[src/rtl/unstriping_2to1_pkg.sv]
// Shared lane-word definitions for the 2-lane receive path: default widths,
// lane word type and a helper that counts valid lanes.
package unstriping_2to1_pkg;

  localparam int DATA_W_DEF = 8;
  localparam int DEPTH_DEF  = 8;
  localparam int LANE_W_DEF = DATA_W_DEF + 1;
  localparam int VALID_BIT  = DATA_W_DEF;

  typedef logic [LANE_W_DEF-1:0] lane_t;

  function automatic logic [1:0] lane_count(input logic v0, input logic v1);
    return {1'b0, v0} + {1'b0, v1};
  endfunction

endpackage

[src/rtl/unstriping_2to1_if.sv]
// Handshake/bus bundle between the lane merger and its environment.
// The master drives lane words and out_ready; the slave is the merger itself.
interface unstriping_2to1_if #(
  parameter int DATA_W = 8,
  parameter int DEPTH  = 8
);
  localparam int LANE_W = DATA_W + 1;
  localparam int CNT_W  = $clog2(DEPTH) + 1;

  logic [LANE_W-1:0] in0;
  logic [LANE_W-1:0] in1;
  logic              in_ready;
  logic [LANE_W-1:0] out0;
  logic              out_ready;
  logic [CNT_W-1:0]  fifo_count;
  logic              overflow;
  logic              lane_err;

  modport master (
    output in0, in1, out_ready,
    input  in_ready, out0, fifo_count, overflow, lane_err
  );

  modport slave (
    input  in0, in1, out_ready,
    output in_ready, out0, fifo_count, overflow, lane_err
  );
endinterface

[src/rtl/unstriping_2to1_fifo.sv]
// Dual-write / single-read storage: up to two entries written per cycle in
// order (d0 then d1), one popped per cycle, with a fill count one bit wider than the pointers.
module unstriping_2to1_fifo #(
  parameter int DATA_W = 8,
  parameter int DEPTH  = 8,
  parameter int CNT_W  = $clog2(DEPTH) + 1
) (
  input  logic              clk,
  input  logic              reset,
  input  logic [1:0]        i_wr_n,
  input  logic [DATA_W-1:0] i_wr_d0,
  input  logic [DATA_W-1:0] i_wr_d1,
  input  logic              i_rd,
  output logic [DATA_W-1:0] o_rd_data,
  output logic [CNT_W-1:0]  o_count,
  output logic [CNT_W-1:0]  o_count_next
);
  localparam int PTR_W = $clog2(DEPTH);

  logic [DATA_W-1:0] r_mem [DEPTH];
  logic [PTR_W-1:0]  r_wr_ptr;
  logic [PTR_W-1:0]  r_rd_ptr;
  logic [CNT_W-1:0]  r_count;
  logic [PTR_W-1:0]  w_wr_ptr1;

  assign w_wr_ptr1    = r_wr_ptr + PTR_W'(1);
  assign o_rd_data    = r_mem[r_rd_ptr];
  assign o_count      = r_count;
  assign o_count_next = r_count + CNT_W'(i_wr_n) - CNT_W'(i_rd);

  // Storage array, wrapping pointers and fill count.
  always_ff @(posedge clk or negedge reset) begin
    if (!reset) begin
      r_mem    <= '{default: '0};
      r_wr_ptr <= '0;
      r_rd_ptr <= '0;
      r_count  <= '0;
    end else begin
      if (i_wr_n != 2'd0) begin
        r_mem[r_wr_ptr] <= i_wr_d0;
      end
      if (i_wr_n == 2'd2) begin
        r_mem[w_wr_ptr1] <= i_wr_d1;
      end
      r_wr_ptr <= r_wr_ptr + PTR_W'(i_wr_n);
      if (i_rd) begin
        r_rd_ptr <= r_rd_ptr + PTR_W'(1);
      end
      r_count <= o_count_next;
    end
  end
endmodule

[src/rtl/unstriping_2to1.sv]
// Receive-side lane merger: folds two {valid,byte} lanes back into one ordered
// byte stream with ready/valid backpressure and sticky error flags.
module unstriping_2to1
  import unstriping_2to1_pkg::*;
#(
  parameter int DATA_W = DATA_W_DEF,
  parameter int DEPTH  = DEPTH_DEF
) (
  input  logic              clk,
  input  logic              reset,
  unstriping_2to1_if.slave  bus
);
  localparam int LANE_W = DATA_W + 1;
  localparam int CNT_W  = $clog2(DEPTH) + 1;

  logic              w_v0;
  logic              w_v1;
  logic [1:0]        w_wr_n;
  logic [DATA_W-1:0] w_wr_d0;
  logic [DATA_W-1:0] w_wr_d1;
  logic              w_load;
  logic              w_pop;
  logic [DATA_W-1:0] w_rd_data;
  logic [CNT_W-1:0]  w_count;
  logic [CNT_W-1:0]  w_count_next;

  logic              r_in_ready;
  logic [LANE_W-1:0] r_out0;
  logic              r_overflow;
  logic              r_lane_err;

  assign w_v0 = bus.in0[DATA_W];
  assign w_v1 = bus.in1[DATA_W];

  // Write steering: a lone lane1 byte goes into the first write slot.
  always_comb begin
    w_wr_n  = 2'd0;
    w_wr_d0 = bus.in0[DATA_W-1:0];
    w_wr_d1 = bus.in1[DATA_W-1:0];
    if (r_in_ready) begin
      w_wr_n = lane_count(w_v0, w_v1);
      if (w_v0) begin
        w_wr_d0 = bus.in0[DATA_W-1:0];
      end else begin
        w_wr_d0 = bus.in1[DATA_W-1:0];
      end
    end else begin
      w_wr_n = 2'd0;
    end
    w_load = !r_out0[DATA_W] || bus.out_ready;
    w_pop  = w_load && (w_count != '0);
  end

  unstriping_2to1_fifo #(
    .DATA_W (DATA_W),
    .DEPTH  (DEPTH),
    .CNT_W  (CNT_W)
  ) u_fifo (
    .clk          (clk),
    .reset        (reset),
    .i_wr_n       (w_wr_n),
    .i_wr_d0      (w_wr_d0),
    .i_wr_d1      (w_wr_d1),
    .i_rd         (w_pop),
    .o_rd_data    (w_rd_data),
    .o_count      (w_count),
    .o_count_next (w_count_next)
  );

  // Acceptance, output register and sticky flags; in_ready leaves room for a full pair.
  always_ff @(posedge clk or negedge reset) begin
    if (!reset) begin
      r_in_ready <= 1'b0;
      r_out0     <= '0;
      r_overflow <= 1'b0;
      r_lane_err <= 1'b0;
    end else begin
      r_in_ready <= (w_count_next <= CNT_W'(DEPTH - 2));
      if (w_load) begin
        r_out0 <= w_pop ? {1'b1, w_rd_data} : '0;
      end
      if (!r_in_ready && (w_v0 || w_v1)) begin
        r_overflow <= 1'b1;
      end
      if (w_v1 && !w_v0) begin
        r_lane_err <= 1'b1;
      end
    end
  end

  assign bus.in_ready   = r_in_ready;
  assign bus.out0       = r_out0;
  assign bus.fifo_count = w_count;
  assign bus.overflow   = r_overflow;
  assign bus.lane_err   = r_lane_err;
endmodule

[src/flat_wrapper.sv]
// flat-port wrapper written by rule: the top's interface ports become plain ports
module unstriping_2to1_flat import unstriping_2to1_pkg::*;
#(
  parameter int DATA_W = DATA_W_DEF,
  parameter int DEPTH  = DEPTH_DEF
)
  (clk, reset, bus_in0, bus_in1, bus_out_ready, bus_in_ready, bus_out0, bus_fifo_count, bus_overflow, bus_lane_err);
  unstriping_2to1_if #(.DATA_W(DATA_W), .DEPTH(DEPTH)) bus_i ();
  input  logic clk;
  input  logic reset;
  input wire logic [$bits(bus_i.in0)-1:0] bus_in0;
  input wire logic [$bits(bus_i.in1)-1:0] bus_in1;
  input wire logic [$bits(bus_i.out_ready)-1:0] bus_out_ready;
  output wire logic [$bits(bus_i.in_ready)-1:0] bus_in_ready;
  output wire logic [$bits(bus_i.out0)-1:0] bus_out0;
  output wire logic [$bits(bus_i.fifo_count)-1:0] bus_fifo_count;
  output wire logic [$bits(bus_i.overflow)-1:0] bus_overflow;
  output wire logic [$bits(bus_i.lane_err)-1:0] bus_lane_err;
  assign bus_i.in0 = bus_in0;
  assign bus_i.in1 = bus_in1;
  assign bus_i.out_ready = bus_out_ready;
  assign bus_in_ready = bus_i.in_ready;
  assign bus_out0 = bus_i.out0;
  assign bus_fifo_count = bus_i.fifo_count;
  assign bus_overflow = bus_i.overflow;
  assign bus_lane_err = bus_i.lane_err;
  unstriping_2to1 #(.DATA_W(DATA_W), .DEPTH(DEPTH)) u_core (.clk(clk), .reset(reset), .bus(bus_i));
endmodule
[config.mk]
export PLATFORM = asap7
export DESIGN_NAME = unstriping_2to1_flat
export DESIGN_NICKNAME = d
export VERILOG_FILES = /design/src/rtl/unstriping_2to1_pkg.sv /design/src/rtl/unstriping_2to1_if.sv /design/src/rtl/unstriping_2to1_fifo.sv /design/src/rtl/unstriping_2to1.sv /design/src/flat_wrapper.sv
export SDC_FILE = /design/constraint.sdc
export NUM_CORES = 1
export LEC_CHECK = 0
export ABC_CLOCK_PERIOD_IN_PS = 360
export BUFFER_PORTS_ARGS = -buffer_cell BUFx2_ASAP7_75t_R
export CORE_UTILIZATION = 30
export CORNER = TC
export CTS_BUF_LIST = BUFx16f_ASAP7_75t_R
export DETAILED_ROUTE_END_ITERATION = 8
export SLEW_MARGIN = 30
export SYNTH_ARGS = -nofsm -noshare
export SYNTH_HDL_FRONTEND = slang
export SYNTH_SLANG_ARGS = --single-unit
[constraint.sdc]
# times in ps, capacitances in fF
create_clock -name clk -period 360 [get_ports clk]
set_input_delay 0 -clock clk [delete_from_list [all_inputs] [get_ports clk]]
set_output_delay 0 -clock clk [all_outputs]
set_load 5 [all_outputs]
[asap7_excerpts/config.mk]
# Some lines of asap7/config.mk
# A value set with ?= is a default, which the design's own settings replace.
export DONT_USE_CELLS          = *x1p*_ASAP7* *xp*_ASAP7*
export DONT_USE_CELLS          += SDF* ICG*
export PLACE_DENSITY ?= 0.60
export MIN_ROUTING_LAYER       ?= M2
export MIN_CLK_ROUTING_LAYER   ?= M4
export MAX_ROUTING_LAYER       ?= M7
[asap7_excerpts/tech.lef]
# Some lines of asap7/lef/asap7_tech_1x_201209.lef
LAYER M1
  TYPE ROUTING ;
  DIRECTION VERTICAL ;
  PITCH 0.036 ;
  WIDTH 0.018 ;
END M1
LAYER M2
  TYPE ROUTING ;
  DIRECTION HORIZONTAL ;
  WIDTH 0.018 ;
  PITCH 0.045 0.036 ;
END M2
LAYER M3
  TYPE ROUTING ;
  DIRECTION VERTICAL ;
  PITCH 0.036 ;
  WIDTH 0.018 ;
END M3
LAYER M4
  TYPE ROUTING ;
  DIRECTION HORIZONTAL ;
  PITCH 0.048 ;
  WIDTH 0.024 ;
END M4
LAYER M5
  TYPE ROUTING ;
  DIRECTION VERTICAL ;
  PITCH 0.048 ;
  WIDTH 0.024 ;
END M5
LAYER M6
  TYPE ROUTING ;
  DIRECTION HORIZONTAL ;
  PITCH 0.064 ;
  WIDTH 0.032 ;
END M6
LAYER M7
  TYPE ROUTING ;
  DIRECTION VERTICAL ;
  PITCH 0.064 ;
  WIDTH 0.032 ;
  TYPE ROUTING ;
  DIRECTION VERTICAL ;
END M7
# Some lines of asap7/lef/asap7sc7p5t_28_R_1x_220121a.lef
SITE asap7sc7p5t
  CLASS CORE ;
  SIZE 0.054 BY 0.270 ;
END asap7sc7p5t
[asap7_excerpts/setRC.tcl]
# Some lines of asap7/setRC.tcl
# kohm/um and fF/um, for estimates until the routed wires are extracted.
set_layer_rc -layer M2 -resistance 4.62311E-02 -capacitance 1.84542E-01
set_layer_rc -layer M3 -resistance 3.63251E-02 -capacitance 1.53955E-01
set_layer_rc -layer M4 -resistance 2.03083E-02 -capacitance 1.89434E-01
set_layer_rc -layer M5 -resistance 1.93005E-02 -capacitance 1.71593E-01
set_layer_rc -layer M6 -resistance 1.18619E-02 -capacitance 1.76146E-01
set_layer_rc -layer M7 -resistance 1.25311E-02 -capacitance 1.47030E-01
set_wire_rc -signal -resistance 3.23151E-02 -capacitance 1.73323E-01
set_wire_rc -clock -resistance 5.13971E-02 -capacitance 1.44549E-01
[asap7_excerpts/cells.lib]
/* Excerpt of the cell library that the flow read, with its values unchanged. It holds, for a
   selection of cell families, the type with the most total area after synthesis (run 1). It also
   covers part of the worst setup path after layout (run 1). Some of that path's arcs have their
   delay table, with only the index points near the path's slews and loads. Of an arc's conditions,
   only those that set its delay on the path are kept. The other tables are samples, cut to their
   first index points. All files have the units and conditions of the first. Everything else is left
   out. */
/* asap7/lib/NLDM/asap7sc7p5t_AO_RVT_TT_nldm_211120.lib.gz */
library (asap7sc7p5t_AO_RVT_TT_nldm_211120) {
  delay_model : table_lookup;
  capacitive_load_unit (1,ff);
  leakage_power_unit : "1pW";
  time_unit : "1ps";
  voltage_unit : "1V";
  input_threshold_pct_fall : 50;
  input_threshold_pct_rise : 50;
  nom_temperature : 25;
  nom_voltage : 0.7;
  output_threshold_pct_fall : 50;
  output_threshold_pct_rise : 50;
  slew_lower_threshold_pct_fall : 10;
  slew_lower_threshold_pct_rise : 10;
  slew_upper_threshold_pct_fall : 90;
  slew_upper_threshold_pct_rise : 90;
  operating_conditions (PVT_0P7V_25C) {
    process : 1;
    temperature : 25;
    voltage : 0.7;
  }
  lu_table_template (delay_template_7x7_x1) {
    variable_1 : input_net_transition;
    variable_2 : total_output_net_capacitance;
  }
  cell (AO221x1_ASAP7_75t_R) {
    area : 0.1458;
    pin (Y) {
      direction : output;
      function : "(A1 * A2) + (B1 * B2) + (C)";
      timing () {
        related_pin : "A2";
        timing_sense : positive_unate;
        timing_type : combinational;
        when : "(A1 * !B1 * !B2 * !C)";
        cell_rise (delay_template_7x7_x1) {
          index_1 ("10, 20");
          index_2 ("0.72, 1.44");
          values ( \
            "27.2643, 30.9588", \
            "29.5262, 33.2255" \
          );
        }
      }
    }
    pin (A1) {
      direction : input;
      capacitance : 0.47191;
    }
    pin (A2) {
      direction : input;
      capacitance : 0.437606;
    }
    pin (B1) {
      direction : input;
      capacitance : 0.517836;
    }
    pin (B2) {
      direction : input;
      capacitance : 0.484954;
    }
    pin (C) {
      direction : input;
      capacitance : 0.481658;
    }
  }
  cell (AO32x1_ASAP7_75t_R) {
    area : 0.11664;
    leakage_power () {
      value : 118.948;
    }
    pin (Y) {
      direction : output;
      function : "(A1 * A2 * A3) + (B1 * B2)";
    }
    pin (A1) {
      direction : input;
      capacitance : 0.502399;
    }
    pin (A2) {
      direction : input;
      capacitance : 0.416872;
    }
    pin (A3) {
      direction : input;
      capacitance : 0.465327;
    }
    pin (B1) {
      direction : input;
      capacitance : 0.443051;
    }
    pin (B2) {
      direction : input;
      capacitance : 0.401133;
    }
  }
}
/* asap7/lib/NLDM/asap7sc7p5t_OA_RVT_TT_nldm_211120.lib.gz */
library (asap7sc7p5t_OA_RVT_TT_nldm_211120) {
  lu_table_template (delay_template_7x7_x1) {
    variable_1 : input_net_transition;
    variable_2 : total_output_net_capacitance;
  }
  cell (OA211x2_ASAP7_75t_R) {
    area : 0.11664;
    leakage_power () {
      value : 158.446;
    }
    pin (Y) {
      direction : output;
      function : "(A1 * B * C) + (A2 * B * C)";
    }
    pin (A1) {
      direction : input;
      capacitance : 0.488092;
    }
    pin (A2) {
      direction : input;
      capacitance : 0.516908;
    }
    pin (B) {
      direction : input;
      capacitance : 0.393812;
    }
    pin (C) {
      direction : input;
      capacitance : 0.404454;
    }
  }
  cell (OA31x2_ASAP7_75t_R) {
    area : 0.2187;
    pin (Y) {
      direction : output;
      function : "(A1 * B1) + (A2 * B1) + (A3 * B1)";
      timing () {
        related_pin : "B1";
        timing_sense : positive_unate;
        timing_type : combinational;
        when : "(A1 * !A2 * !A3)";
        cell_rise (delay_template_7x7_x1) {
          index_1 ("10, 20");
          index_2 ("1.44, 2.88, 5.76");
          values ( \
            "29.2704, 33.29, 40.0541", \
            "31.6388, 35.6605, 42.4149" \
          );
        }
      }
    }
    pin (A1) {
      direction : input;
      capacitance : 0.881756;
    }
    pin (A2) {
      direction : input;
      capacitance : 0.886317;
    }
    pin (A3) {
      direction : input;
      capacitance : 1.06364;
    }
    pin (B1) {
      direction : input;
      capacitance : 0.5018;
    }
  }
}
/* asap7/lib/NLDM/asap7sc7p5t_SEQ_RVT_TT_nldm_220123.lib */
library (asap7sc7p5t_SEQ_RVT_TT_nldm_220123) {
  lu_table_template (delay_template_7x7) {
    variable_1 : input_net_transition;
    variable_2 : total_output_net_capacitance;
  }
  power_lut_template (passive_power_template_7x1) {
    variable_1 : input_transition_time;
  }
  cell (DFFASRHQNx1_ASAP7_75t_R) {
    area : 0.37908;
    leakage_power () {
      value : 288.555;
    }
    pin (QN) {
      direction : output;
      function : "IQN";
      timing () {
        related_pin : "CLK";
        timing_sense : non_unate;
        timing_type : rising_edge;
        cell_fall (delay_template_7x7) {
          index_1 ("10, 20");
          index_2 ("2.88, 5.76");
          values ( \
            "68.9454, 82.3745", \
            "72.3062, 85.7377" \
          );
        }
      }
    }
    pin (CLK) {
      direction : input;
      capacitance : 0.462899;
      internal_power () {
        when : "(!D * !RESETN * !SETN * !QN)";
        rise_power (passive_power_template_7x1) {
          index_1 ("5, 10, 20");
          values ( \
            "0.267014, 0.264108, 0.259228" \
          );
        }
      }
    }
    pin (D) {
      direction : input;
      capacitance : 0.561679;
    }
    pin (RESETN) {
      direction : input;
      capacitance : 0.73979;
    }
    pin (SETN) {
      direction : input;
      capacitance : 1.07945;
    }
    ff (IQN,IQNN) {
      clear : "!SETN";
      clocked_on : "CLK";
      next_state : "!D";
      preset : "!RESETN";
    }
  }
}
/* asap7/lib/NLDM/asap7sc7p5t_SIMPLE_RVT_TT_nldm_211120.lib.gz */
library (asap7sc7p5t_SIMPLE_RVT_TT_nldm_211120) {
  lu_table_template (delay_template_7x7_x1) {
    variable_1 : input_net_transition;
    variable_2 : total_output_net_capacitance;
  }
  cell (AND3x1_ASAP7_75t_R) {
    area : 0.08748;
    pin (Y) {
      direction : output;
      function : "(A * B * C)";
      timing () {
        related_pin : "C";
        timing_sense : positive_unate;
        timing_type : combinational;
        cell_fall (delay_template_7x7_x1) {
          index_1 ("40, 80");
          index_2 ("1.44, 2.88, 5.76");
          values ( \
            "28.7748, 33.8401, 43.3522", \
            "36.483, 41.5734, 51.1135" \
          );
        }
      }
    }
    pin (A) {
      direction : input;
      capacitance : 0.589755;
    }
    pin (B) {
      direction : input;
      capacitance : 0.553015;
    }
    pin (C) {
      direction : input;
      capacitance : 0.55229;
    }
  }
}
# --- After elaboration in Yosys (flattened, before gate mapping) ---
# Index checks and enable logic that the tools add are counted.
word_totals:
  output_inout_bits: 16
  word_cells: 58
  reg_bits: 86
  in_bits: 21
op_classes:
  magnitude_cmp: 6
  addsub: 6
  n_eq_ne: 1
  n_mux: 15
  reduce_logical: 12
  bitwise_logic: 3
op_table:
  columns: ["operator", "n"]
  rows:
  - ["$bwmux W64", 2]
  - ["$mux W64", 2]
  - ["$demux W8 S3", 2]
  - ["$mux W8", 6]
  - ["$bmux W8 S3", 1]
  - ["$ge A4 B4 Y1 const B", 3]
  - ["$not A3 Y4", 3]
  - ["$mux W9", 1]
  - ["$lt A4 B1 Y1 const B", 2]
  - ["$add A3 B1 Y3 const B", 2]
  - ["$logic_and A1 B1 Y1", 5]
  - ["$add A4 B2 Y4", 1]
  - ["$le A4 B3 Y1 const B", 1]
  - ["$reduce_bool A4 Y1", 1]
  - ["$sub A4 B1 Y4", 1]
  - ["$add A3 B2 Y3", 1]
  - ["$logic_not A1 Y1", 3]
  - ["$add A1 B1 Y2", 1]
  - ["$eq A2 B2 Y1 const B", 1]
  - ["$logic_or A1 B1 Y1", 2]
  - ["$mux W2", 1]
  - ["$reduce_bool A2 Y1", 1]

# --- Longest topological paths before layout ---
# Gate-level depths: netlist (run 1).
depth:
  depth_word: 9
  ltp_mapped: 9
  mapped_depth_nobuf: 8

# --- Modules after synthesis ---
# From an unflattened synthesis (run 1), not the netlist that was laid out.
unflattened:
  hier_cells: 608
  hier_area_um2: 82.844
by_module_without_submodules:
  columns: ["mod", "cells_each", "n_inst", "area_each_um2", "seq_area_each_um2"]
  rows:
  - ["unstriping_2to1_fifo", 532, 1, 72.404, 28.052]
  - ["unstriping_2to1", 76, 1, 10.439, 4.549]

# --- Least setup slack after synthesis (run 1) ---
# OpenSTA, ideal clock, no wires.
synth_path:
  path_type: "register -> register"
  from: "register u_core.r_in_ready (netlist: u_core.bus.in_ready)"
  to: "register u_core.r_in_ready (netlist: u_core.bus.in_ready)"
  path_buffers: 1
  setup_ps: 19.0
  arrival_ps: 291.6
  path_stages_with_launch: 9
  period_less_slack_ps: 310.6
  required_time_ps: 341.0
  path_slack_ps: 49.4
  cell_sequence: "DFFASRHQNx1 > BUFx12f > OR3x1 > NAND2x2 > FAx1 > XOR2x2 > OR2x2 > AO221x1 > OA31x2"
synth_between:
  elab_chain_len: 4
synth_rtl:
  columns: ["item", "line", "rtl"]
  rows:
  - ["start, declared", "unstriping_2to1.sv:27", "logic r_in_ready;"]
  - ["start signal, assigned", "unstriping_2to1.sv:78", "r_in_ready <= (w_count_next <= CNT_W'(DEPTH - 2));"]
  - ["$mux W2", "unstriping_2to1.sv:40", "if (r_in_ready) begin"]
  - ["$add A4 B2 Y4", "unstriping_2to1_fifo.sv:29", "assign o_count_next = r_count + CNT_W'(i_wr_n) - CNT_W'(i_rd);"]
  - ["$sub A4 B1 Y4", "unstriping_2to1_fifo.sv:29", null]
  - ["$le A4 B3 Y1", "unstriping_2to1.sv:78", null]
# No other way between the ends.
# A chain may end at the register's enable or synchronous reset.

# --- Final worst setup path (run 1) ---
layout_path:
  from: "register u_core.u_fifo.r_count[1] (netlist: u_core.u_fifo.o_count[1])"
  to: "register u_core.r_in_ready (netlist: u_core.bus.in_ready)"
layout_between:
  elab_chain_len: 4
  word_cells_on_any_way: 5
  cone_classes: "add/sub: 2; order compare: 1; reduce/logical: 2"
layout_rtl:
  columns: ["item", "line", "rtl"]
  rows:
  - ["start, declared", "unstriping_2to1_fifo.sv:23", "logic [CNT_W-1:0] r_count;"]
  - ["start signal, assigned", "unstriping_2to1_fifo.sv:49", "r_count <= o_count_next;"]
  - ["branches (longest 2 deep; another with $add A4 B2 Y4)", null, null]
  - ["$sub A4 B1 Y4 *", "unstriping_2to1_fifo.sv:29", null]
  - ["$le A4 B3 Y1 *", "unstriping_2to1.sv:78", null]
# Every way passes the cells marked *.

# --- Use of the excerpt's cells after synthesis (run 1) ---
synth_cells_by_type:
  columns: ["cell", "n", "area_um2"]
  rows:
  - ["DFFASRHQNx1", 86, 32.601]
  - ["OA211x2", 37, 4.316]
  - ["AO32x1", 34, 3.966]
  - ["AND3x1", 5, 0.437]
  - ["AO221x1", 2, 0.292]
  - ["OA31x2", 1, 0.219]
  - ["types not in the excerpt (39)", 358, 33.097]
  - ["total", 523, 74.927]

# --- Cell delays on the worst setup path of the routed design (run 1) ---
# Loads are pin plus wire capacitance. Wire resistance can move a delay away from a plain table lookup.
layout_launch:
  path_type: "register -> register"
  launch_clock_arrival_ps: 49.0
layout_arcs:
  columns: ["cell", "pins", "edges", "input_wire_delay_ps", "in_slew_ps", "fanout", "load_cap_fF", "cell_delay_ps"]
  rows:
  - ["DFFASRHQNx1", "CLK->QN", "rise->fall", 0.0, 12.7, 6, 4.34, 76.5]
  - ["AND3x1", "C->Y", "fall->fall", 0.2, 49.6, 3, 2.33, 33.7]
  - ["OA21x2", "A1->Y", "fall->fall", 0.2, 20.2, 2, 1.97, 28.9]
  - ["NOR2x1", "B->Y", "fall->rise", 0.1, 13.5, 3, 3.20, 20.6]
  - ["FAx1", "B->CON", "rise->fall", 0.2, 33.0, 1, 0.99, 25.9]
  - ["XOR2x2", "A->Y", "fall->rise", 0.1, 29.8, 2, 1.61, 40.0]
  - ["OR2x2", "B->Y", "rise->rise", 0.1, 13.7, 2, 1.53, 21.0]
  - ["AO221x1", "A2->Y", "rise->rise", 0.1, 11.6, 1, 0.60, 27.0]
  - ["OA31x2", "B1->Y", "rise->rise", 0.1, 12.4, 1, 0.62, 27.5]
layout_capture:
  arrival_ps: 351.2
  required_time_ps: 392.4
  path_slack_ps: 41.2

==> run summary, run 1 <==
Clock tree
- 0 — number of gates resized after cts
- 86 — CTS Sinks
- 49 ps — Clock Latency Late Sink
- 2 — Max clock buf depth
- built — TritonCTS clock tree
- BUFx16f_ASAP7_75t_R — Root Buffer
- 3 — H-tree depth
- 13 ps — clock transition at the registers of the reported paths
- 9 — clock buffers created by TritonCTS

Timing
- 4.09 ps — Worst Clk Skew
- 195 ps — Least-Margin Pin Slew
- 0.886 — share of the clock period used by the worst path after layout
- 41.2 ps — crit path setup slack, layout
- 3.14 GHz — Highest Clock Rate
- 319 ps — min Tclk post-route
- 0.390 — headroom to the max-slew limit
- no — unrepaired setup endpoints after global routing
- 0 — count of endpoints failing hold in the final timing report
- 0 — final max-slew violation count
- 0 ps — setup_tns
- 0 — final setup fails

Logic synthesis
- 86 — Synth Register Bits
- 523 — post-synthesis instance total
- 1 — warning count from the yosys run
- 0.143 sq um — mean area per synthesized cell
- DFFASRHQNx1_ASAP7_75t_R — flip-flop cell with the highest count after synthesis
- 1.00 — Async S/R FF share, synth
- 45 — distinct cell type count after synthesis
- 74.9 sq um — Cell Area, Synth
- 0.435 — Seq/Total Area, Yosys

Detailed routing
- 3 — detailed-router iteration count before antenna repair
- 151 — Starting DRT DRC Count
- 1800 um — Total Routed Length
- 2.37 um — Routed wire per std cell
- 835 um — M3 layer wire length in the routed design
- 5455 — via count
- 0 — drc violations
- 769 um — post-route M2 wirelength
- 7.17 — Avg Vias per Cell
- 178 um — M4 Routed Length
- 0 — Routed Antenna Nets

Pwr
- 19400 mW/mm^2 — power per cell area
- 1.01 mW — cell-internal power
- 1.67 mW — total design power
- 4.39 mV — worst vdd ir
- 57.1 nW — P_leak
- 0.335 — power share of the sequential group
- 0.489 — Gate power share
- 0.396 — Switching Fraction
- 0.663 mW — switching power summed over all nets
- 0.176 — part of the total power dissipated in the clock network

Floorplanning
- 0.303 — initial core utilization
- 37 — num ports
- 58 — total number of placement rows
- 247 sq um — floorplan core area
- 317 sq um — floorplan die area
- 17.8 um — floorplan die height
- 17.8 um — die boundary width

Finish
- 0 — antenna diode count
- 86.4 sq um — Post-Layout Inst Area
- 15.3% — synthesis-to-finish area growth
- 0.259 — proportion of layout cells with a drive suffix above 1
- 86 x DFFASRHQNx1_ASAP7_75t_R, 86 x TIEHIx1_ASAP7_75t_R, 82 x INVx1_ASAP7_75t_R — most frequent cells in the layout
- 664 — final-stage net count
- 1230 — layout filler cell count

Worst setup path
- reg -> reg — Critical Setup Path Class
- 392 ps — required time reported for the critical path endpoint
- 6 — CP Max Fanout
- 8 — number of cells traversed by the worst register-to-register path
- register — startpoint kind of the worst setup timing path
- register — Critical Path Sink Type
- 351 ps — signal arrival time at the worst endpoint

GRT
- 4730 — vias in the first global route
- 55 — largest net degree at the start of global routing
- 0 — overflow left after global routing
- 2720 um — global-route wire length before repair
- 0.0683 — GRT Util Overall

Hold path
- 3 — Worst Hold Depth
- in -> reg — Hold/Removal Path Class

Flow run
- 0 — max cap viols

Placed design
- 40.8 ps — DP Worst Slack
- 36 — number of port buffers
- 82.4 sq um — cell area reported after detailed placement
- 0.565 — GP Congestion
- 1300 um — final HPWL from detailed placement

Status
- complete, no violations — status

[kinds of logic after synthesis]
family | share of synthesized area
DFF | 0.435
buffers and inverters | 0.0934
xor gates and xnor gates | 0.0173
other | 0.000584
adders and majority gates | 0.00545
and+or+nand+nor | 0.142
AOI/OAI and AO/OA | 0.306
[worst paths after layout]
check,slack [ps],startpoint,end
worst max-delay path,41,u_core.u_fifo.o_count[1]$_DFF_PN0_,u_core.bus.in_ready$_DFF_PN0_
worst min-delay path,2,bus_in0[8],u_core.bus.overflow$_DFFE_PN0P_
worst max register to register,41,u_core.u_fifo.o_count[1]$_DFF_PN0_,u_core.bus.in_ready$_DFF_PN0_
worst min register to register,56,u_core.bus.overflow$_DFFE_PN0P_,u_core.bus.overflow$_DFFE_PN0P_
max in group asynchronous,260,reset,u_core.u_fifo.r_mem[29]$_DFF_PN0_
min in group asynchronous,9,reset,u_core.u_fifo.r_mem[4]$_DFF_PN0_
[what timing repair did]
item,CTS,global route
hold buffers,9,0
endpoints found under the hold margin,67,0
setup buffers,0,0
[registers in the layout (all words and copies together), names as in the netlist]
| register | flops |
|---|---|
| u_core.bus.in_ready | 1 |
| u_core.bus.lane_err | 1 |
| u_core.bus.out0 | 9 |
| u_core.bus.overflow | 1 |
| u_core.u_fifo.o_count | 4 |
| u_core.u_fifo.r_mem | 64 |
| u_core.u_fifo.r_rd_ptr | 3 |
| u_core.u_fifo.r_wr_ptr | 3 |
[cells in the mapped netlist, types with 2 or more instances]
master / n / area share
OR2x2_ASAP7_75t_R: 2 / 0.0023
AND2x4_ASAP7_75t_R: 3 / 0.0058
NAND2x2_ASAP7_75t_R: 3 / 0.0058
OAI22x1_ASAP7_75t_R: 9 / 0.018
AO21x1_ASAP7_75t_R: 45 / 0.053
AND3x2_ASAP7_75t_R: 3 / 0.0041
XNOR2x2_ASAP7_75t_R: 4 / 0.0086
OA211x2_ASAP7_75t_R: 37 / 0.058
AO221x1_ASAP7_75t_R: 2 / 0.0039
AO32x1_ASAP7_75t_R: 34 / 0.053
AO21x2_ASAP7_75t_R: 15 / 0.020
AND3x1_ASAP7_75t_R: 5 / 0.0058
OR3x1_ASAP7_75t_R: 20 / 0.023
FAx1_ASAP7_75t_R: 2 / 0.0054
INVx1_ASAP7_75t_R: 80 / 0.047
NAND2x1_ASAP7_75t_R: 37 / 0.043
XOR2x2_ASAP7_75t_R: 3 / 0.0064
AND2x2_ASAP7_75t_R: 8 / 0.0093
DFFASRHQNx1_ASAP7_75t_R: 86 / 0.44
NOR2x1_ASAP7_75t_R: 10 / 0.012
OA21x2_ASAP7_75t_R: 9 / 0.012
NOR2x2_ASAP7_75t_R: 3 / 0.0058
BUFx3_ASAP7_75t_R: 9 / 0.011
OAI21x1_ASAP7_75t_R: 3 / 0.0047
NOR3x1_ASAP7_75t_R: 3 / 0.0064
AOI21x1_ASAP7_75t_R: 18 / 0.028
INVx2_ASAP7_75t_R: 2 / 0.0016
OR5x1_ASAP7_75t_R: 2 / 0.0031
BUFx6f_ASAP7_75t_R: 6 / 0.012
BUFx2_ASAP7_75t_R: 17 / 0.017
AO22x1_ASAP7_75t_R: 29 / 0.051
[layout make-up]
| type | count | area, sq um | share of cell area |
|---|---|---|---|
| Clock buffer | 9 | 2.89 | 0.0334 |
| Clock inverter | 6 | 0.394 | 0.00456 |
| Inverter | 84 | 3.83 | 0.0444 |
| Multi-Input combinational cell | 319 | 35.3 | 0.409 |
| Sequential cell | 86 | 32.6 | 0.377 |
| Tap cell | 116 | 3.38 | 0.0392 |
| Tie cell | 86 | 3.76 | 0.0436 |
| Timing Repair Buffer | 55 | 4.23 | 0.0490 |
[routing by layer]
metal  global-route usage  vias to the layer above  part of all wire
M1                      -                     1995                 -
M2                  0.183                     3126              0.43
M3                  0.123                      314              0.46
M4                 0.0189                       20             0.099
M5                 0.0115                        0             0.011
M6                      0                        0                 0
M7                      0                        -                 0
[critical path, stage by stage, from the launching register on]
cell and delay [ps]:
DFFASRHQNx1_ASAP7_75t_R 77, AND3x1_ASAP7_75t_R 34, OA21x2_ASAP7_75t_R 29, NOR2x1_ASAP7_75t_R 21
FAx1_ASAP7_75t_R 26, XOR2x2_ASAP7_75t_R 40, OR2x2_ASAP7_75t_R 21, AO221x1_ASAP7_75t_R 27
OA31x2_ASAP7_75t_R 28
[power groups by stage]
stage	sequential (mW)	clock (mW)	combinational, mW
CTS	0.561	0.297	0.820
global route	0.569	0.308	0.857
detailed placement	0.566	0	0.817
finish	0.561	0.295	0.819
floorplan	0.539	0	0.736
global placement	0.564	0	0.814
[per-stage QoR]
stage	utilization	hold WS, ps	instances
2_1_floorplan	-	-21.2	608
3_3_place_gp	0.334	32.7	737
3_5_place_dp	0.334	32.3	737
4_1_cts	0.350	0.642	761
5_1_grt	0.350	4.00	761
6_report	0.350	1.52	761
No activity file was read; power rests on OpenSTA's default activity.
==> run 2: changes to the inputs <==
--- a/config.mk
+++ b/config.mk
@@ -5,7 +5,7 @@
 export SDC_FILE = /design/constraint.sdc
 export NUM_CORES = 1
 export LEC_CHECK = 0
-export ABC_CLOCK_PERIOD_IN_PS = 360
+export ABC_CLOCK_PERIOD_IN_PS = 286
 export BUFFER_PORTS_ARGS = -buffer_cell BUFx2_ASAP7_75t_R
 export CORE_UTILIZATION = 30
 export CORNER = TC
==> constraint.sdc (replaced) <==
# times in ps, capacitances in fF
create_clock -name clk -period 286 [get_ports clk]
set_input_delay 0 -clock clk [delete_from_list [all_inputs] [get_ports clk]]
set_output_delay 0 -clock clk [all_outputs]
set_load 5 [all_outputs]
==> run 2 against run 1 <==
Net effect: the flow now finishes with violations (negative setup slack); total power up 33%; hold slack worse by 1.2 ps; clock skew down 0.71 ps; global-route usage up 0.22 points; utilization up 2.0 points; setup slack worse by 59 ps; sequential share of layout area down 2.1 points; final cell count up 6.0%.
==> run summary, run 2 (synthesized netlist as in run 1, its figures left out) <==
Pwr
- 64.7 nW — P_leak, +13%
- 2.23 mW — total design power, +33%
- 7.63 mV — worst vdd ir, +74%
- 1.37 mW — cell-internal power, +35%
- 0.165 — part of the total power dissipated in the clock network, -0.011
- 0.309 — power share of the sequential group, -0.026
- 0.388 — Switching Fraction, -0.00725
- 0.525 — Gate power share, +0.036
- 24400 mW/mm^2 — power per cell area, +26%
- 0.867 mW — switching power summed over all nets, +31%

Detailed routing
- 0 — drc violations, unchanged
- 0 — Routed Antenna Nets, unchanged
- 7.15 — Avg Vias per Cell, -0.31%
- 1880 um — Total Routed Length, +4.3%
- 175 — Starting DRT DRC Count, +16%
- 2.33 um — Routed wire per std cell, -1.7%
- 4 — detailed-router iteration count before antenna repair, +1
- 5767 — via count, +5.7%

Finish
- 709 — final-stage net count, +6.8%
- 22.0% — synthesis-to-finish area growth
- 86 x DFFASRHQNx1_ASAP7_75t_R, 86 x TIEHIx1_ASAP7_75t_R, 82 x INVx1_ASAP7_75t_R — most frequent cells in the layout
- 0 — antenna diode count, unchanged
- 1172 — layout filler cell count, -4.7%
- 0.320 — proportion of layout cells with a drive suffix above 1, +0.0609
- u_core.u_fifo.r_mem — Most flops, register
- 64 — Largest register FFs, unchanged

Floorplanning
- 247 sq um — floorplan core area, unchanged
- 17.8 um — floorplan die height, unchanged
- 317 sq um — floorplan die area, unchanged
- 17.8 um — die boundary width, unchanged
- 0.303 — initial core utilization, unchanged
- 58 — total number of placement rows, unchanged
- 37 — num ports, unchanged

GRT
- 0.0208 — GR M4 Demand/Resource, +0.00183
- 0.0705 — GRT Util Overall, +0.00224
- 0.135 — M3 layer usage reported by global route, +0.0126
- 48 — largest net degree at the start of global routing, -13%
- 4800 — vias in the first global route, +1.5%
- 0 — overflow left after global routing, unchanged
- M2 — busiest layer in global routing
- 0.179 — M2 capacity usage during global routing, -0.00457
- 2780 um — global-route wire length before repair, +2.2%

Timing
- 0.455 — headroom to the max-slew limit, +0.0647
- 1 — final setup fails, +1
- 0 — final max-slew violation count, unchanged
- -17.5 ps — crit path setup slack, layout, -58.7 ps
- 0.309 ps — hold slack, -1.21 ps
- yes — unrepaired setup endpoints after global routing
- 0 — count of endpoints failing hold in the final timing report, unchanged
- 175 ps — Least-Margin Pin Slew, -20.7 ps
- 3.29 GHz — Highest Clock Rate, +5.1%
- 3.38 ps — Worst Clk Skew, -0.709 ps
- 304 ps — min Tclk post-route, -15.3 ps
- 1.06 — share of the clock period used by the worst path after layout, +0.176

Clock tree
- 12 ps — clock transition at the registers of the reported paths, about the same
- 2 — Max clock buf depth, unchanged
- built — TritonCTS clock tree
- 3 — H-tree depth, unchanged
- BUFx16f_ASAP7_75t_R — Root Buffer
- 9 — clock buffers created by TritonCTS, unchanged
- 49 ps — Clock Latency Late Sink, about the same
- 86 — CTS Sinks, unchanged

Worst setup path
- 4 — CP Max Fanout, -2
- reg -> reg — Critical Setup Path Class
- register — Critical Path Sink Type
- 316 ps — required time reported for the critical path endpoint, -77 ps
- 333 ps — signal arrival time at the worst endpoint, -18 ps
- register — startpoint kind of the worst setup timing path

Status
- negative setup slack — violated checks
- finished, violations left — status

Placed design
- 1340 um — final HPWL from detailed placement, +3.1%
- 36 — number of port buffers, unchanged
- 0.563 — GP Congestion, -0.44%

Flow run
- 0 — max cap viols, unchanged

Hold path
- in -> async — Hold/Removal Path Class

## run 2: changes by cell type in the layout (fill, tap and decap cells not counted), sizes merged
| cell | previous run | this run |
|---|---|---|
| AND3 | 9 | 10 |
| AND4 | 2 | 3 |
| BUF | 64 | 107 |
| INV | 90 | 91 |
## run 2: timing repair
| item | in CTS | in global routing |
|---|---|---|
| pin swaps | 4 | 11 |
| cloned | 1 | 1 |
| endpoints found under the hold margin | 48 | 0 |
| resized for setup | 4 | 8 |
| hold buffers | 11 | 0 |
| endpoints found under the setup margin | 26 | 35 |
| setup buffers | 0 | 2 |
## run 2: final cells by class
class	instances	area [sq um]	area share
tie	86	3.76	0.0411
multi-input combinational	321	36.0	0.394
timing repair buffer	98	8.54	0.0934
clock inverter	7	0.408	0.00446
sequential	86	32.6	0.357
inverter	84	3.83	0.0419
tap	116	3.38	0.0370
clock buffer	9	2.89	0.0316
## run 2: layer usage
layer / wire [um] / vias to the layer above
M1: - / 2091
M2: 767 / 3293
M3: 899 / 358
M4: 195 / 25
M5: 17 / 0
M6: 0 / 0
M7: 0 / -
## run 2: final timing paths
path                            slack [ps]                                from  cells after the start                                     to
worst max-delay path                   -18  u_core.u_fifo.o_count[0]$_DFF_PN0_                      8          u_core.bus.in_ready$_DFF_PN0_
worst min-delay path                   0.3                               reset                      4       u_core.u_fifo.r_mem[8]$_DFF_PN0_
worst max register to register         -18  u_core.u_fifo.o_count[0]$_DFF_PN0_                      8          u_core.bus.in_ready$_DFF_PN0_
worst min register to register          55     u_core.bus.overflow$_DFFE_PN0P_                      1        u_core.bus.overflow$_DFFE_PN0P_
max in group asynchronous              211                               reset                      4  u_core.u_fifo.r_rd_ptr[0]$_DFFE_PN0P_
min in group clk                         6                          bus_in1[1]                      3       u_core.u_fifo.r_mem[9]$_DFF_PN0_
## run 2: per-stage QoR
step / TNS, ps / utilization / instance area, sq um / setup slack (ps) / instances
6_report: -17.5 / 0.370 / 91.4 / -17.5 / 807
5_1_grt: -26.6 / 0.370 / 91.4 / -23.7 / 807
4_1_cts: -17.8 / 0.367 / 90.7 / -17.8 / 804
3_5_place_dp: -17.4 / 0.350 / 86.4 / -17.4 / 776
3_3_place_gp: -12.4 / 0.350 / 86.4 / -12.4 / 776
2_1_floorplan: -19.9 / - / 78.7 / -19.9 / 608
## run 2: critical path, cell delays in order (launching register included)
cell,delay [ps]
DFFASRHQNx1_ASAP7_75t_R,71
OR3x1_ASAP7_75t_R,38
OA21x2_ASAP7_75t_R,24
NOR2x2_ASAP7_75t_R,14
FAx1_ASAP7_75t_R,20
XOR2x2_ASAP7_75t_R,41
OR2x2_ASAP7_75t_R,20
AO221x1_ASAP7_75t_R,27
OA31x2_ASAP7_75t_R,28
## run 2: power by group through the flow
stage          Clock, mW  Combinational, mW  Sequential, mW
2_1_floorplan          0              0.928           0.678
3_3_place_gp           0               1.14           0.692
3_5_place_dp           0               1.15           0.695
4_1_cts            0.372               1.16           0.689
5_1_grt            0.383               1.22           0.699
6_report           0.369               1.17           0.690
==> run 3: changes to the inputs <==
==> constraint.sdc (replaced) <==
# times in ps, capacitances in fF
create_clock -name clk -period 286 [get_ports clk]
set_input_delay 42.9 -clock clk [delete_from_list [all_inputs] [get_ports clk]]
set_output_delay 42.9 -clock clk [all_outputs]
set_load 5 [all_outputs]
==> run 3 against run 2 <==
Net effect: the run still ends with negative setup slack unresolved; clock skew increased by 0.24 ps; wire length decreased by 0.27%; die area unchanged; first-iteration DRC count decreased by 27%; setup slack improved by 3.1 ps; critical path type unchanged; sequential power decreased by 0.7%; final area increased by 1.8%; critical path depth unchanged; final cell count increased by 0.50%; largest power group unchanged; register-to-register slack improved by 3 ps; combinational power increased by 4%.
==> run summary, run 3 (synthesized netlist as in run 1, its figures left out) <==
Status
- finished, violations left — status
- negative setup slack — violated checks

Placed design
- 1310 um — final HPWL from detailed placement, -2.4%
- 0.560 — GP Congestion, -0.50%
- 36 — number of port buffers, unchanged

Detailed routing
- 7.15 — Avg Vias per Cell, about the same
- 3 — detailed-router iteration count before antenna repair, -1
- 2.31 um — Routed wire per std cell, -0.76%
- 0 — drc violations, unchanged
- 0 — Routed Antenna Nets, unchanged
- 1880 um — Total Routed Length, -0.27%
- 128 — Starting DRT DRC Count, -27%
- 5798 — via count, +0.54%

GRT
- 4848 — vias in the first global route, +1.0%
- 87 — largest net degree at the start of global routing, +81%
- 2770 um — global-route wire length before repair, -0.11%
- 0.0702 — GRT Util Overall, -0.000356
- 0 — overflow left after global routing, unchanged

Clock tree
- 0 — hold-fix buffers at CTS, -11
- built — TritonCTS clock tree
- BUFx16f_ASAP7_75t_R — Root Buffer
- 3 — H-tree depth, unchanged
- 49 ps — Clock Latency Late Sink, about the same
- 12 ps — clock transition at the registers of the reported paths, about the same
- 2 — Max clock buf depth, unchanged
- 86 — CTS Sinks, unchanged
- 9 — clock buffers created by TritonCTS, unchanged

Worst setup path
- DFFASRHQNx1_ASAP7_75t_R — CP max stage cell
- u_core.u_fifo.o_count[0]$_DFF_PN0_ — launch instance of the worst register-to-register path
- 330 ps — signal arrival time at the worst endpoint, -3 ps
- reg -> reg — Critical Setup Path Class
- 71 ps — largest incremental delay on the critical path, about the same
- OR3x1, OA21x2, NOR2x2, FAx1, XOR2x2, OR2x2, AO221x1, OA31x2 — cell chain of the critical path
- 316 ps — required time reported for the critical path endpoint, about the same
- u_core.bus.in_ready$_DFF_PN0_ — capture point of the worst reg-to-reg path
- -14 ps — register-to-register setup slack, +3 ps
- 8 — number of cells traversed by the worst register-to-register path, unchanged
- 4 — CP Max Fanout, unchanged
- register — Critical Path Sink Type
- register — startpoint kind of the worst setup timing path

Timing
- 3.33 GHz — Highest Clock Rate, +1.0%
- -15.4 ps — setup_tns, +2.08 ps
- 0.478 — headroom to the max-slew limit, +0.0231
- -14.4 ps — crit path setup slack, layout, +3.14 ps
- 167 ps — Least-Margin Pin Slew, -7.41 ps
- 2 — final setup fails, +1
- 0 — final max-slew violation count, unchanged
- 1.05 — share of the clock period used by the worst path after layout, -0.0110
- yes — unrepaired setup endpoints after global routing
- 300 ps — min Tclk post-route, -3.14 ps
- 0 — count of endpoints failing hold in the final timing report, unchanged
- 3.61 ps — Worst Clk Skew, +0.236 ps

Finish
- 86 x DFFASRHQNx1_ASAP7_75t_R, 86 x TIEHIx1_ASAP7_75t_R, 80 x INVx1_ASAP7_75t_R — most frequent cells in the layout
- 0.338 — proportion of layout cells with a drive suffix above 1, +0.0183
- 0.377 — final core utilization, +0.00661
- 713 — final-stage net count, +0.56%
- 0 — antenna diode count, unchanged
- 1214 — layout filler cell count, +3.6%
- 64 — Largest register FFs, unchanged
- u_core.u_fifo.r_mem — Most flops, register
- 24.2% — synthesis-to-finish area growth

Pwr
- 8.42 mV — worst vdd ir, +10%
- 2.28 mW — total design power, +2.3%
- 24500 mW/mm^2 — power per cell area, +0.46%
- 68.1 nW — P_leak, +5.3%

Floorplanning
- 317 sq um — floorplan die area, unchanged
- 17.8 um — die boundary width, unchanged
- 58 — total number of placement rows, unchanged
- 37 — num ports, unchanged
- 0.303 — initial core utilization, unchanged
- 17.8 um — floorplan die height, unchanged
- 247 sq um — floorplan core area, unchanged

Flow run
- 0 — max cap viols, unchanged

Hold path
- in -> async — Hold/Removal Path Class

run 3: cell count changes in the layout (fill, tap and decap cells not counted), moves of 6 or more:
| cell | before | now |
|---|---|---|
| AO22x1_ASAP7_75t_R | 29 | 23 |
| BUFx2_ASAP7_75t_R | 46 | 36 |
| BUFx6f_ASAP7_75t_R | 8 | 14 |
| AO22x2_ASAP7_75t_R | 0 | 6 |
| BUFx3_ASAP7_75t_R | 41 | 49 |
run 3: metal layers:
| metal | share of wire | routed length [um] | GRT usage |
|---|---|---|---|
| M7 | 0 | 0 | 0 |
| M6 | 0 | 0 | 0 |
| M5 | 0.014 | 26 | 0.0148 |
| M4 | 0.11 | 207 | 0.0192 |
| M3 | 0.47 | 879 | 0.129 |
| M2 | 0.41 | 762 | 0.182 |
run 3: final cells by class:
class	count	area (sq um)	area share
multi-input cells	322	36.8	0.395
inverters	84	3.83	0.0412
repair buffers	101	9.32	0.100
clock buffers	9	2.89	0.0310
well taps	116	3.38	0.0363
clock inverters	7	0.496	0.00533
flip-flops and latches	86	32.6	0.350
tie cells	86	3.76	0.0404
run 3: stage by stage:
step                hold WS (ps)  std cells  worst slack [ps]  cell area, sq um
finish                      22.7        811             -14.4              93.1
global route                27.7        811             -20.3              93.1
CTS                         28.7        796             -14.9              90.6
detailed placement          56.2        777             -14.7              86.3
global placement            55.8        777             -13.4              86.3
floorplan                   21.7        608             -19.9              78.7
run 3: critical path, delay by kind of cell (launching register included):
kind                     cells  cell delay (ps)
AO/OA/AOI/OAI                3               78
AND/OR/NAND/NOR              3               73
flip-flops                   1               71
XOR/XNOR                     1               39
adder cells (fa/ha/maj)      1               20
run 3: timing repair:
item	in CTS	in global routing
pin swaps	7	34
gates cloned	2	4
setup endpoints to repair	29	57
gates resized for setup	8	25
setup buffers	1	11
run 3: worst max-delay path by stage:
| stage | startpoint | to |
|---|---|---|
| 6_report | u_core.u_fifo.o_count[0]$_DFF_PN0_ | u_core.bus.in_ready$_DFF_PN0_ |
| 2_1_floorplan | u_core.bus.in_ready$_DFF_PN0_ | u_core.bus.in_ready$_DFF_PN0_ |
| 3_5_place_dp | u_core.u_fifo.o_count[0]$_DFF_PN0_ | u_core.bus.in_ready$_DFF_PN0_ |
| 5_1_grt | u_core.u_fifo.o_count[0]$_DFF_PN0_ | u_core.bus.in_ready$_DFF_PN0_ |
| 4_1_cts | u_core.u_fifo.o_count[0]$_DFF_PN0_ | u_core.bus.in_ready$_DFF_PN0_ |
| 3_3_place_gp | u_core.u_fifo.o_count[0]$_DFF_PN0_ | u_core.bus.in_ready$_DFF_PN0_ |
run 3: where the power goes:
part	switching (mW)	total [mW]	internal, mW
clock	0.154	0.379	0.224
sequential	0.0977	0.685	0.587
combinational	0.638	1.22	0.582
